<file path="config.mk">
export PLATFORM = ihp-sg13g2
export DESIGN_NAME = wbmaster_burst
export DESIGN_NICKNAME = d
export VERILOG_FILES = /design/src/rtl/wbmaster_burst_pkg.sv /design/src/rtl/wbmaster_burst_wbm_watchdog.sv /design/src/rtl/wbmaster_burst.sv
export SDC_FILE = /design/constraint.sdc
export NUM_CORES = 1
export LEC_CHECK = 0
export BUFFER_PORTS_ARGS = -buffer_cell sg13g2_buf_4
export CAP_MARGIN = 20
export CORE_AREA = 22 22 120 123
export CTS_CLUSTER_DIAMETER = 200
export CTS_CLUSTER_SIZE = 4
export DETAILED_ROUTE_END_ITERATION = 10
export DIE_AREA = 0 0 142 145
export GPL_TIMING_DRIVEN = 0
export PLACE_DENSITY = 0.66
export SLEW_MARGIN = 5
export SYNTH_ARGS = -nofsm -noshare
export SYNTH_HDL_FRONTEND = slang
export SYNTH_SLANG_ARGS = --single-unit
export TNS_END_PERCENT = 30
</file>
<file path="constraint.sdc">
create_clock -name CLK_I -period 1.1 [get_ports CLK_I]
set_clock_uncertainty 0.05 [all_clocks]
set_input_delay 0.11 -clock CLK_I [delete_from_list [all_inputs] [get_ports CLK_I]]
set_output_delay 0.11 -clock CLK_I [all_outputs]
set_load 0.03 [all_outputs]
</file>
<file path="src/rtl/wbmaster_burst_pkg.sv">
// Shared types for the burst Wishbone master: FSM states, status codes, default widths.
package wbmaster_burst_pkg;

    typedef enum logic [1:0] {
        ST_IDLE    = 2'd0,
        ST_WAIT_WD = 2'd1,
        ST_BUS     = 2'd2,
        ST_DONE    = 2'd3
    } wbm_state_e;

    typedef enum logic [1:0] {
        WBM_ST_OK  = 2'b00,
        WBM_ST_ERR = 2'b01,
        WBM_ST_TMO = 2'b10
    } wbm_status_e;

    localparam int WBM_AW_DEF      = 8;
    localparam int WBM_DW_DEF      = 8;
    localparam int WBM_SW_DEF      = 1;
    localparam int WBM_LW_DEF      = 4;
    localparam int WBM_TIMEOUT_DEF = 16;

endpackage

</file>
<file path="src/rtl/wbmaster_burst_wbm_watchdog.sv">
// Bus-phase watchdog: counts cycles without a termination and flags expiry at TIMEOUT-1.
module wbmaster_burst_wbm_watchdog #(
    parameter int TIMEOUT = 16
) (
    input  logic clk_i,
    input  logic rst_n_i,
    input  logic run_i,
    input  logic clr_i,
    output logic expire_o
);

    localparam int CW = $clog2(TIMEOUT) + 1;

    logic [CW-1:0] cnt_q, cnt_d;

    always_comb begin
        cnt_d = cnt_q + CW'(1);
        if (!run_i || clr_i) cnt_d = '0;
    end

    always_ff @(posedge clk_i or negedge rst_n_i) begin
        if (!rst_n_i) cnt_q <= '0;
        else          cnt_q <= cnt_d;
    end

    assign expire_o = run_i && !clr_i && (cnt_q == CW'(TIMEOUT - 1));

endmodule

</file>
<file path="src/rtl/wbmaster_burst.sv">
// Wishbone classic master running single/incrementing bursts from a local command port.
// Optional watchdog enabled with `define WBM_TIMEOUT_EN.
module wbmaster_burst
    import wbmaster_burst_pkg::*;
#(
    parameter int AW      = WBM_AW_DEF,
    parameter int DW      = WBM_DW_DEF,
    parameter int SW      = WBM_SW_DEF,
    parameter int LW      = WBM_LW_DEF,
    parameter int ADR_INC = 1,
    parameter int TIMEOUT = WBM_TIMEOUT_DEF
) (
    input  logic          CLK_I,
    input  logic          RST_N_I,
    input  logic          CMD_VALID_I,
    output logic          CMD_READY_O,
    input  logic [AW-1:0] CMD_ADR_I,
    input  logic          CMD_WE_I,
    input  logic [SW-1:0] CMD_SEL_I,
    input  logic [LW-1:0] CMD_LEN_I,
    input  logic          WD_VALID_I,
    input  logic [DW-1:0] WD_DAT_I,
    output logic          WD_READY_O,
    output logic          RD_VALID_O,
    output logic [DW-1:0] RD_DAT_O,
    output logic          DONE_O,
    output logic [1:0]    STATUS_O,
    output logic [AW-1:0] ADR_O,
    output logic [DW-1:0] DAT_O,
    output logic          WE_O,
    output logic [SW-1:0] SEL_O,
    output logic          STB_O,
    output logic          CYC_O,
    input  logic [DW-1:0] DAT_I,
    input  logic          ACK_I,
    input  logic          ERR_I,
    input  logic          INTR_I,
    input  logic          IRQ_CLR_I,
    output logic          IRQ_PEND_O
);

    wbm_state_e    state_q, state_d;
    wbm_status_e   status_q, status_d;
    logic [AW-1:0] adr_q, adr_d;
    logic          we_q, we_d;
    logic [SW-1:0] sel_q, sel_d;
    logic [LW-1:0] beats_q, beats_d;
    logic [DW-1:0] dat_q, dat_d;
    logic          mid_q, mid_d;
    logic          rd_vld_q, rd_vld_d;
    logic [DW-1:0] rd_dat_q, rd_dat_d;
    logic          irq_q, irq_d;
    logic          wd_expire;

`ifdef WBM_TIMEOUT_EN
    wbmaster_burst_wbm_watchdog #(.TIMEOUT(TIMEOUT)) u_wdog (
        .clk_i    (CLK_I),
        .rst_n_i  (RST_N_I),
        .run_i    (state_q == ST_BUS),
        .clr_i    (ACK_I | ERR_I),
        .expire_o (wd_expire)
    );
`else
    logic [31:0] unused_timeout;
    assign unused_timeout = 32'(TIMEOUT);
    assign wd_expire      = 1'b0;
`endif

    always_comb begin
        state_d  = state_q;
        status_d = status_q;
        adr_d    = adr_q;
        we_d     = we_q;
        sel_d    = sel_q;
        beats_d  = beats_q;
        dat_d    = dat_q;
        mid_d    = mid_q;
        rd_vld_d = 1'b0;
        rd_dat_d = rd_dat_q;
        // set beats clear when both arrive together
        irq_d    = INTR_I ? 1'b1 : (IRQ_CLR_I ? 1'b0 : irq_q);

        case (state_q)
            ST_IDLE: begin
                mid_d = 1'b0;
                if (CMD_VALID_I) begin
                    adr_d   = CMD_ADR_I;
                    we_d    = CMD_WE_I;
                    sel_d   = CMD_SEL_I;
                    beats_d = CMD_LEN_I;
                    state_d = CMD_WE_I ? ST_WAIT_WD : ST_BUS;
                end
            end
            ST_WAIT_WD: begin
                if (WD_VALID_I) begin
                    dat_d   = WD_DAT_I;
                    state_d = ST_BUS;
                end
            end
            ST_BUS: begin
                if (ERR_I) begin
                    status_d = WBM_ST_ERR;
                    state_d  = ST_DONE;
                end else if (ACK_I) begin
                    if (!we_q) begin
                        rd_vld_d = 1'b1;
                        rd_dat_d = DAT_I;
                    end
                    if (beats_q == '0) begin
                        status_d = WBM_ST_OK;
                        state_d  = ST_DONE;
                    end else begin
                        adr_d   = adr_q + AW'(ADR_INC);
                        beats_d = beats_q - LW'(1);
                        mid_d   = 1'b1;
                        if (we_q) state_d = ST_WAIT_WD;
                    end
                end else if (wd_expire) begin
                    status_d = WBM_ST_TMO;
                    state_d  = ST_DONE;
                end
            end
            ST_DONE: begin
                mid_d   = 1'b0;
                state_d = ST_IDLE;
            end
            default: state_d = ST_IDLE;
        endcase
    end

    always_ff @(posedge CLK_I or negedge RST_N_I) begin
        if (!RST_N_I) begin
            state_q  <= ST_IDLE;
            status_q <= WBM_ST_OK;
            adr_q    <= '0;
            we_q     <= 1'b0;
            sel_q    <= '0;
            beats_q  <= '0;
            dat_q    <= '0;
            mid_q    <= 1'b0;
            rd_vld_q <= 1'b0;
            rd_dat_q <= '0;
            irq_q    <= 1'b0;
        end else begin
            state_q  <= state_d;
            status_q <= status_d;
            adr_q    <= adr_d;
            we_q     <= we_d;
            sel_q    <= sel_d;
            beats_q  <= beats_d;
            dat_q    <= dat_d;
            mid_q    <= mid_d;
            rd_vld_q <= rd_vld_d;
            rd_dat_q <= rd_dat_d;
            irq_q    <= irq_d;
        end
    end

    // Bus strobes decode straight from state so reset releases the bus without a clock edge.
    assign CMD_READY_O = (state_q == ST_IDLE);
    assign WD_READY_O  = (state_q == ST_WAIT_WD);
    assign STB_O       = (state_q == ST_BUS);
    assign CYC_O       = (state_q == ST_BUS) || ((state_q == ST_WAIT_WD) && mid_q);
    assign DONE_O      = (state_q == ST_DONE);
    assign STATUS_O    = status_q;
    assign ADR_O       = adr_q;
    assign DAT_O       = dat_q;
    assign WE_O        = we_q;
    assign SEL_O       = sel_q;
    assign RD_VALID_O  = rd_vld_q;
    assign RD_DAT_O    = rd_dat_q;
    assign IRQ_PEND_O  = irq_q;

endmodule

</file>
==> metrics.txt, run 1 <==
outcome=finished, violations left; failing checks=setup timing; Die Wd=around 140 µm; Final Cell Area=approximately 5100 µm²; DP HPWL=6.52 mm; Area Overhead vs Synth=54.8%; Pins Over Slew Limit=0; max-fanout violation count=0; initial antenna violation count=0; area leader, netlist=dfrbpq_1; Yosys cell types=30; Worst R2R Path Depth=9; Sink Count=36; Std-Cell Rows=26; via count=about 1.8k; Clock power frac=9.1%; DRC marker count from the first detailed-route iteration=86; Max Cap Viol=0; CP Max Fanout=3; initial cell density of the core=between 30% and 40%; Mean Syn Cell Area=around 19 µm²; pre-CTS setup slack=-0.578 ns; worst min-delay path startpoint=CMD_WE_I; final WL=8.84 mm; Power Total=6.80 mW; net switching power=2.17 mW; f_max=867 MHz; height of the die=145 µm; deepest clock path buffer count=2; FF+latch area=~1800 µm²; commonest non-fill, non-tap cell in the layout=buf_4; number of tap instances=0; LEAKAGE=roughly 330 nW; pwr/cell area=1340 nW/µm²; fin crit share=105%; Yosys top cell area share=53.8%; Total GRT Usage=5.84%; later-pin clock latency in the skew report=around 0.23 ns; Setup WS post-layout=-0.0532 ns; Arrival @ worst endpoint=0.99 ns; placed insts=260; clock root cell=buf_4; Final min period=~1.2 ns; Residual DRC=0; Slew headroom=between 90% and 100%; WL/cell=~30 µm; number of global-route vias before repair=roughly 1.8k; commonest cells after routing, fill and taps aside=80 x buf_4, 30 x dfrbpq_1, 29 x buf_1; vias per cell=roughly 5.9; Syn. warnings=1; min-delay worst type=in2reg; FILL cells=roughly 560; WHS Path Cells=3; I/O Pins=73; Mapped Area=~3300 µm²; fin cells=approximately 300; Hold EP=state_q[0]; logic gate share of total power=48.1%; first-pass GRT wire length=around 13 mm; layout cell share with drive strength beyond 1=around 40%; CP Capture Type=primary output; Area contributors post-synth=dfrbpq_1 54%, mux2_1 11%, o21ai_1 4.4%; worst-margin pin slew=around 0.24 ns; grt ovf=0; number of diodes=0; pin count of the biggest net entering global routing=9; Setup violations, final=6; r2r setup slk=-0.05 ns; GPL Wtd Cong=around 0.5; critical path launch point type=flip-flop; Critical R2R Launch=state_q[0]; clk slew on worst S/H paths=around 0.04 ns; Synth Net Count=approximately 210; length of the first detailed-routing pass in iterations=4; Min Hold Slack=0.0149 ns; worst reg2reg path endpoint=ADR_O[3]; switching fraction of total power=around a third; Fin. Hold Viols=0; setup_tns=-0.172 ns; Final nets=roughly 340; flops & latches, synth=36; Area after DPL=4410 µm²; Routed Antenna Nets=0; worst vdd ir=between 0.009 and 0.01 V; Setup CP Type=reg2out; post-layout util=a little over half; Reg power frac=42.8%; register area share after synthesis=between 50 and 60%; IO Port Bufs=71; Int Power=approximately 4.6 mW; Required @ worst endpoint=between 0.9 and 1 ns; H-tree Lvls=3; TritonCTS clock tree=built; Syn Inst Count=175; CTS buffer count=9; Die ar.=just over 20000 µm²; Core ar.=around 9600 µm²; RSZ-0062 raised after global routing=true; area occupied by multi-input gates=around 1300 µm²
-- worst max-delay path, stage by stage (launching register included) --
cell	delay, ns
dfrbpq_2	0.19
nand2b_2	0.11
buf_8	0.09
inv_8	0.03
buf_8	0.07
buf_16	0.07
a21o_1	0.12
buf_8	0.09
-- cells by family after synthesis --
| kind of cell | Yosys count | share of synthesized area (%) |
|---|---|---|
| buffers and inverters | 24 | 6.14 |
| AOI/OAI and AO/OA | 39 | 12.6 |
| and+or+nand+nor | 55 | 16.2 |
| other | 1 | 0.221 |
| DFF | 36 | 53.8 |
| muxes | 20 | 11.1 |
-- Yosys cell counts --
library cell   n
dfrbpq_1      36
mux2_1        20
o21ai_1       16
inv_1         15
a22oi_1       10
nor3_1         9
nor2_1         8
nand2_1        6
nand3_1        6
a21o_1         5
and2_1         5
a21oi_1        4
a221oi_1       4
buf_2          4
nand2b_1       4
nand2_2        3
nor4_1         3
buf_4          2
buf_8          2
nand4_1        2
nor3_2         2
and4_1         1
buf_1          1
nand2b_2       1
nor2_2         1
nor2b_1        1
nor4_2         1
or2_1          1
or3_1          1
tielo          1
-- registers in the layout (all words and copies together) (netlist names) --
register,count
mid_q,1
RD_VALID_O,1
DAT_O,8
SEL_O,1
state_q,2
RD_DAT_O,8
IRQ_PEND_O,1
beats_q,4
ADR_O,8
STATUS_O,1
WE_O,1
-- layer usage --
layer | routed length (µm) | part of all wire, % | GRT usage, % | up-vias
Metal4 | 296 | 3.3 | 0 | 0
Metal5 | 0 | 0 | 0 | -
Metal1 | - | - | - | 901
Metal3 | 3880 | 44 | 8.91 | 67
Metal2 | 4670 | 53 | 15.1 | 820
-- worst max-delay path by stage --
stage	to	depth (start not counted)	start
global placement	ADR_O[4]	5	beats_q[0]
CTS	ADR_O[7]	9	state_q[1]
finish	CYC_O	7	state_q[0]
floorplan	ADR_O[6]	6	state_q[1]
detailed placement	RD_DAT_O[4]	9	state_q[1]
global route	CYC_O	7	state_q[0]
-- power by group through the flow --
stage / Sequential, mW / Combinational [mW] / Clock [mW]
after CTS: 2.90 / 3.12 / 0.641
after global routing: 2.96 / 3.48 / 0.684
after floorplan: 3.27 / 1.12 / 0
after global placement: 2.90 / 2.56 / 0
after detailed placement: 2.91 / 2.64 / 0
final: 2.91 / 3.27 / 0.619
-- area by class of cell --
| cell class | instances | share of cell area, % |
|---|---|---|
| plain buffers | 7 | 2.47 |
| repair buffers | 115 | 31.2 |
| clock inverters | 4 | 0.429 |
| multi-input cells | 114 | 26.3 |
| clock buffers | 9 | 2.57 |
| tie cells | 1 | 0.143 |
| inverters | 15 | 1.86 |
| flip-flops and latches | 36 | 35.0 |
-- what timing repair did --
action / 4_1_cts / 5_1_grt
endpoints found under the hold margin: 1 / 0
setup endpoints to repair: 29 / 32
setup buffers: 19 / 15
hold buffers: 1 / 0
pin swaps: 9 / 13
gates resized for setup: 33 / 17
No activity file was read; power rests on OpenSTA's default activity.
==> inputs of run 2 (changes only) <==
--- a/config.mk
+++ b/config.mk
@@ -7,13 +7,16 @@
 export LEC_CHECK = 0
 export BUFFER_PORTS_ARGS = -buffer_cell sg13g2_buf_4
 export CAP_MARGIN = 20
+export CELL_PAD_IN_SITES_DETAIL_PLACEMENT = 1
+export CELL_PAD_IN_SITES_GLOBAL_PLACEMENT = 1
 export CORE_AREA = 22 22 120 123
 export CTS_CLUSTER_DIAMETER = 200
 export CTS_CLUSTER_SIZE = 4
 export DETAILED_ROUTE_END_ITERATION = 10
 export DIE_AREA = 0 0 142 145
 export GPL_TIMING_DRIVEN = 0
-export PLACE_DENSITY = 0.66
+export HOLD_SLACK_MARGIN = 0.03
+export PLACE_DENSITY = 0.8
 export SLEW_MARGIN = 5
 export SYNTH_ARGS = -nofsm -noshare
 export SYNTH_HDL_FRONTEND = slang
==> run 2 against run 1 <==
The flow still finishes with violations (setup timing); highest routed layer unchanged; final area increased by 9.3%; sequential share of layout area decreased by 3.0 points; sequential cell count is the same; largest cell class is now non-clock buffers; non-clock buffer count grew 28.
==> metrics.txt, run 2 (synthesis results as in run 1) <==
number of tap instances=0; Slew headroom=between 80% and 90%; Min Hold Slack=0.0401 ns; commonest non-fill, non-tap cell in the layout=buf_4; deepest clock path buffer count=2; Max Cap Viol=0; FILL cells=roughly 610; Int Power=4.80 mW; clk slew on worst S/H paths=0.05 ns; DP HPWL=slightly below 7 mm; Largest delay share family, worst path=buffers and inverters; Die Wd=around 140 µm; max-fanout violation count=0; Core ar.=9620 µm²; first-pass GRT wire length=~15 mm; Routed Antenna Nets=0; Die ar.=20600 µm²; GPL Wtd Cong=roughly 0.5; CTS buffer count=9; CP peak stage delay=0.20 ns; WL/cell=33.2 µm; length of the first detailed-routing pass in iterations=4; fin crit share=112%; Reg power frac=41.0%; critical path launch point type=flip-flop; crit-path cells=nand2b_2 > buf_8 > buf_16 > nor3_2 > buf_8 > buf_16 > buf_2 > o21ai_1 > o21ai_1; final WL=approximately 11 mm; pre-CTS setup slack=-0.536 ns; crit path max-delay cell type=dfrbpq_2; Clock power frac=approximately 9.0%; Fin. Hold Viols=0; H-tree Lvls=3; FF+latch area=between 1500 and 2000 µm²; Setup violations, final=22; area occupied by multi-input gates=~1300 µm²; Std-Cell Rows=26; CP Capture Type=flip-flop; TritonCTS clock tree=built; Power Total=roughly 7.2 mW; layout cell share with drive strength beyond 1=38.0%; clock root cell=buf_4; Final min period=approximately 1.2 ns; I/O Pins=73; Residual DRC=0; Total GRT Usage=between 6 and 7%; later-pin clock latency in the skew report=0.23 ns; Pins Over Slew Limit=0; pin count of the biggest net entering global routing=9; post-layout util=between 50% and 60%; Final nets=about 370; via count=slightly below 2k; initial cell density of the core=34.1%; LEAKAGE=approximately 280 nW; min-delay worst type=in2reg; CP Max Fanout=8; initial antenna violation count=0; Area Overhead vs Synth=69.1%; setup_tns=-1.33 ns; outcome=finished, violations left; fin cells=329; pwr/cell area=between 1000 and 1500 nW/µm²; Final Cell Area=around 5500 µm²; worst-margin pin slew=approximately 0.26 ns; vias per cell=approximately 5.9; worst vdd ir=roughly 0.012 V; Arrival @ worst endpoint=1.28 ns; switching fraction of total power=between 30% and 40%; Setup WS post-layout=-0.131 ns; Setup CP Type=reg2reg; CP Buf/Inv Count=5; logic gate share of total power=between 50% and 60%; number of diodes=0; f_max=around 800 MHz; height of the die=145 µm; Required @ worst endpoint=roughly 1.2 ns; net switching power=between 2 and 2.5 mW; grt ovf=0; Sink Count=36; DRC marker count from the first detailed-route iteration=between 100 and 150; RSZ-0062 raised after global routing=true; placed insts=260; commonest cells after routing, fill and taps aside=80 x buf_4, 34 x buf_1, 30 x dfrbpq_1; IO Port Bufs=slightly above 70; failing checks=setup timing; Area after DPL=approximately 4400 µm²; number of global-route vias before repair=slightly below 2k
## run 2: cell types whose count changed in the layout (fill, tap and decap cells not counted), sizes merged
cell	before	now
buf	130	138
dlygate4sd3	1	21
## run 2: what timing repair did
item                                   4_1_cts  5_1_grt
hold buffers                                14        7
endpoints found under the hold margin       13        7
pin swaps                                   10       13
setup endpoints to repair                   27       36
setup buffers                               29       12
resized for setup                           34       23
gates cloned                                 0        0
## run 2: worst paths after layout
kind | from | to | slack (ns) | cells past startpoint
min in group asynchronous | RST_N_I | DAT_O[3] | 0.17 | 2
max in group asynchronous | RST_N_I | IRQ_PEND_O | 0.44 | 3
max | state_q[0] | beats_q[1] | -0.13 | 9
min reg2reg | STATUS_O[0] | STATUS_O[0] | 0.26 | 2
max reg2reg | state_q[0] | beats_q[1] | -0.13 | 9
min | DAT_I[7] | RD_DAT_O[7] | 0.04 | 2
## run 2: final cells by class
| class | count | share of cell area, % |
|---|---|---|
| clock inverter | 4 | 0.393 |
| buffer | 8 | 3.37 |
| timing repair buffer | 142 | 35.9 |
| sequential | 36 | 32.0 |
| inverter | 15 | 1.70 |
| tie | 1 | 0.131 |
| clock buffer | 9 | 2.36 |
| multi-input combinational | 114 | 24.1 |
## run 2: power groups by stage
stage          Combinational [mW]  Sequential, mW  Clock (mW)
2_1_floorplan                1.12            3.27           0
3_3_place_gp                 2.56            2.90           0
3_5_place_dp                 2.67            2.92           0
4_1_cts                      3.25            2.91       0.642
5_1_grt                      3.80            2.99       0.689
6_report                     3.60            2.95       0.644
## run 2: per-layer routing
| metal | routed length [µm] | vias up | track usage (%) |
|---|---|---|---|
| Metal5 | 0 | - | 0 |
| Metal1 | - | 961 | - |
| Metal4 | 325 | 0 | 0 |
| Metal2 | 6140 | 929 | 17.4 |
| Metal3 | 4470 | 60 | 9.71 |
==> inputs of run 3 (changes only) <==
--- a/config.mk
+++ b/config.mk
@@ -16,6 +16,7 @@
 export DIE_AREA = 0 0 142 145
 export GPL_TIMING_DRIVEN = 0
 export HOLD_SLACK_MARGIN = 0.03
+export MAX_ROUTING_LAYER = Metal4
 export PLACE_DENSITY = 0.8
 export SLEW_MARGIN = 5
 export SYNTH_ARGS = -nofsm -noshare
==> run 3 against run 2 <==
The flow still finishes with violations (setup timing); first-iteration DRC count is 15% lower; core utilization unchanged; critical path type unchanged; maximum frequency grew 0.61%; worst setup slack gained 0.0074 ns; count of clock-buffer cells in the layout did not move; critical path depth stayed put; power fell by 0.21%; sequential share of layout area unchanged; cell count is the same; sequential cell count is the same.
==> metrics.txt, run 3 (synthesis results as in run 1) <==
final WL=between 10 and 15 mm; crit path max-delay cell type=dfrbpq_2; worst vdd ir=around 0.012 V; number of tap instances=0; crit-path cells=nand2b_2 > buf_8 > buf_16 > nor3_2 > buf_8 > buf_16 > buf_2 > o21ai_1 > o21ai_1; vias per cell=approximately 6; number of global-route vias before repair=between 1.5k and 2k; Setup WS post-layout=-0.123 ns; Sink Count=36; GPL Wtd Cong=between 0.6 and 0.7; CP Buf/Inv Count=5; min-delay worst type=in2reg; Final nets=365; height of the die=around 150 µm; initial cell density of the core=between 30% and 40%; CTS buffer count=9; Power Total=roughly 7.2 mW; Arrival @ worst endpoint=around 1.3 ns; CP Capture Type=flip-flop; layout cell share with drive strength beyond 1=38.0%; pwr/cell area=1290 nW/µm²; Area after DPL=~4400 µm²; Fin. Hold Viols=0; critical path launch point type=flip-flop; fin crit share=111%; Final Cell Area=~5500 µm²; Max Cap Viol=0; via count=1977; Largest delay share family, worst path=buffers and inverters; outcome=finished, violations left; commonest non-fill, non-tap cell in the layout=buf_4; worst-margin pin slew=between 0.2 and 0.3 ns; pin count of the biggest net entering global routing=9; Die Wd=around 140 µm; clock root cell=buf_4; CP Max Fanout=8; setup_tns=-1.37 ns; later-pin clock latency in the skew report=0.22 ns; Routed Antenna Nets=0; Required @ worst endpoint=about 1.1 ns; Std-Cell Rows=26; FILL cells=between 600 and 700; DRC marker count from the first detailed-route iteration=94; deepest clock path buffer count=2; Residual DRC=0; Area Overhead vs Synth=69.1%; Die ar.=a little over 20000 µm²; length of the first detailed-routing pass in iterations=4; RSZ-0062 raised after global routing=true; H-tree Lvls=3; Setup CP Type=reg2reg; TritonCTS clock tree=built; first-pass GRT wire length=around 15 mm; CP peak stage delay=around 0.2 ns; Pins Over Slew Limit=0; f_max=a little over 800 MHz; I/O Pins=73; Final min period=1.22 ns; DP HPWL=a little under 7 mm; grt ovf=0; clk slew on worst S/H paths=0.04 ns; initial antenna violation count=0; Slew headroom=about nine tenths; Core ar.=9620 µm²; number of diodes=0; LEAKAGE=around 280 nW; max-fanout violation count=0; commonest cells after routing, fill and taps aside=80 x buf_4, 34 x buf_1, 30 x dfrbpq_1; WL/cell=between 30 and 40 µm; IO Port Bufs=slightly above 70; post-layout util=slightly below 60%; Total GRT Usage=between 9 and 10%; failing checks=setup timing; Setup violations, final=22
-- run 3: cell counts in the layout (fill, tap and decap cells not counted) --
No cell type changed its count.
-- run 3: layer usage --
metal	track usage [%]	routed length, µm	up-vias
Metal5	-	0	-
Metal4	0	307	0
Metal3	9.73	4450	54
Metal2	17.3	6120	966
Metal1	-	-	957
-- run 3: report_power, final --
group / internal [mW] / switching [mW]
clock network: 0.311 / 0.321
logic: 1.89 / 1.70
registers: 2.60 / 0.351
-- run 3: metrics by stage --
stage                     instances  setup WS [ns]  hold slack, ns
after floorplan                 175         0.0530           0.157
after global placement          246         -0.154           0.222
after detailed placement        260         -0.536           0.228
after CTS                       314        -0.0934          0.0303
after global routing            329         -0.146          0.0301
final                           329         -0.123          0.0395
-- run 3: worst paths after layout --
kind                            cells past startpoint          end   startpoint  slack, ns
worst max-delay path                                9   beats_q[1]   state_q[0]      -0.12
worst min-delay path                                2  RD_DAT_O[7]     DAT_I[7]       0.04
worst max register to register                      9   beats_q[1]   state_q[0]      -0.12
worst min register to register                      2  STATUS_O[0]  STATUS_O[0]       0.26
max in group asynchronous                           3   IRQ_PEND_O      RST_N_I       0.45
min in group asynchronous                           2     DAT_O[3]      RST_N_I       0.17
-- run 3: what timing repair did --
action,4_1_cts,5_1_grt
hold buffers,14,7
pin swaps,10,13
resized for setup,34,23
endpoints found under the hold margin,13,7
setup buffers,29,12
endpoints found under the setup margin,27,36
-- run 3: area by class of cell --
cell class / count / area [µm²] / area share [%]
timing repair buffer: 142 / 1990 / 35.9
sequential: 36 / 1770 / 32.0
multi-input combinational: 114 / 1340 / 24.1
buffer: 8 / 187 / 3.37
clock buffer: 9 / 131 / 2.36
inverter: 15 / 94.3 / 1.70
clock inverter: 4 / 21.8 / 0.393
tie: 1 / 7.26 / 0.131
-- run 3: worst register-to-register path: cells and delay by family (launching register included) --
kind	cells	stage delay, ns
AND/OR/NAND/NOR	2	0.27
buffers and inverters	5	0.45
flip-flops	1	0.20
AO/OA/AOI/OAI	2	0.12
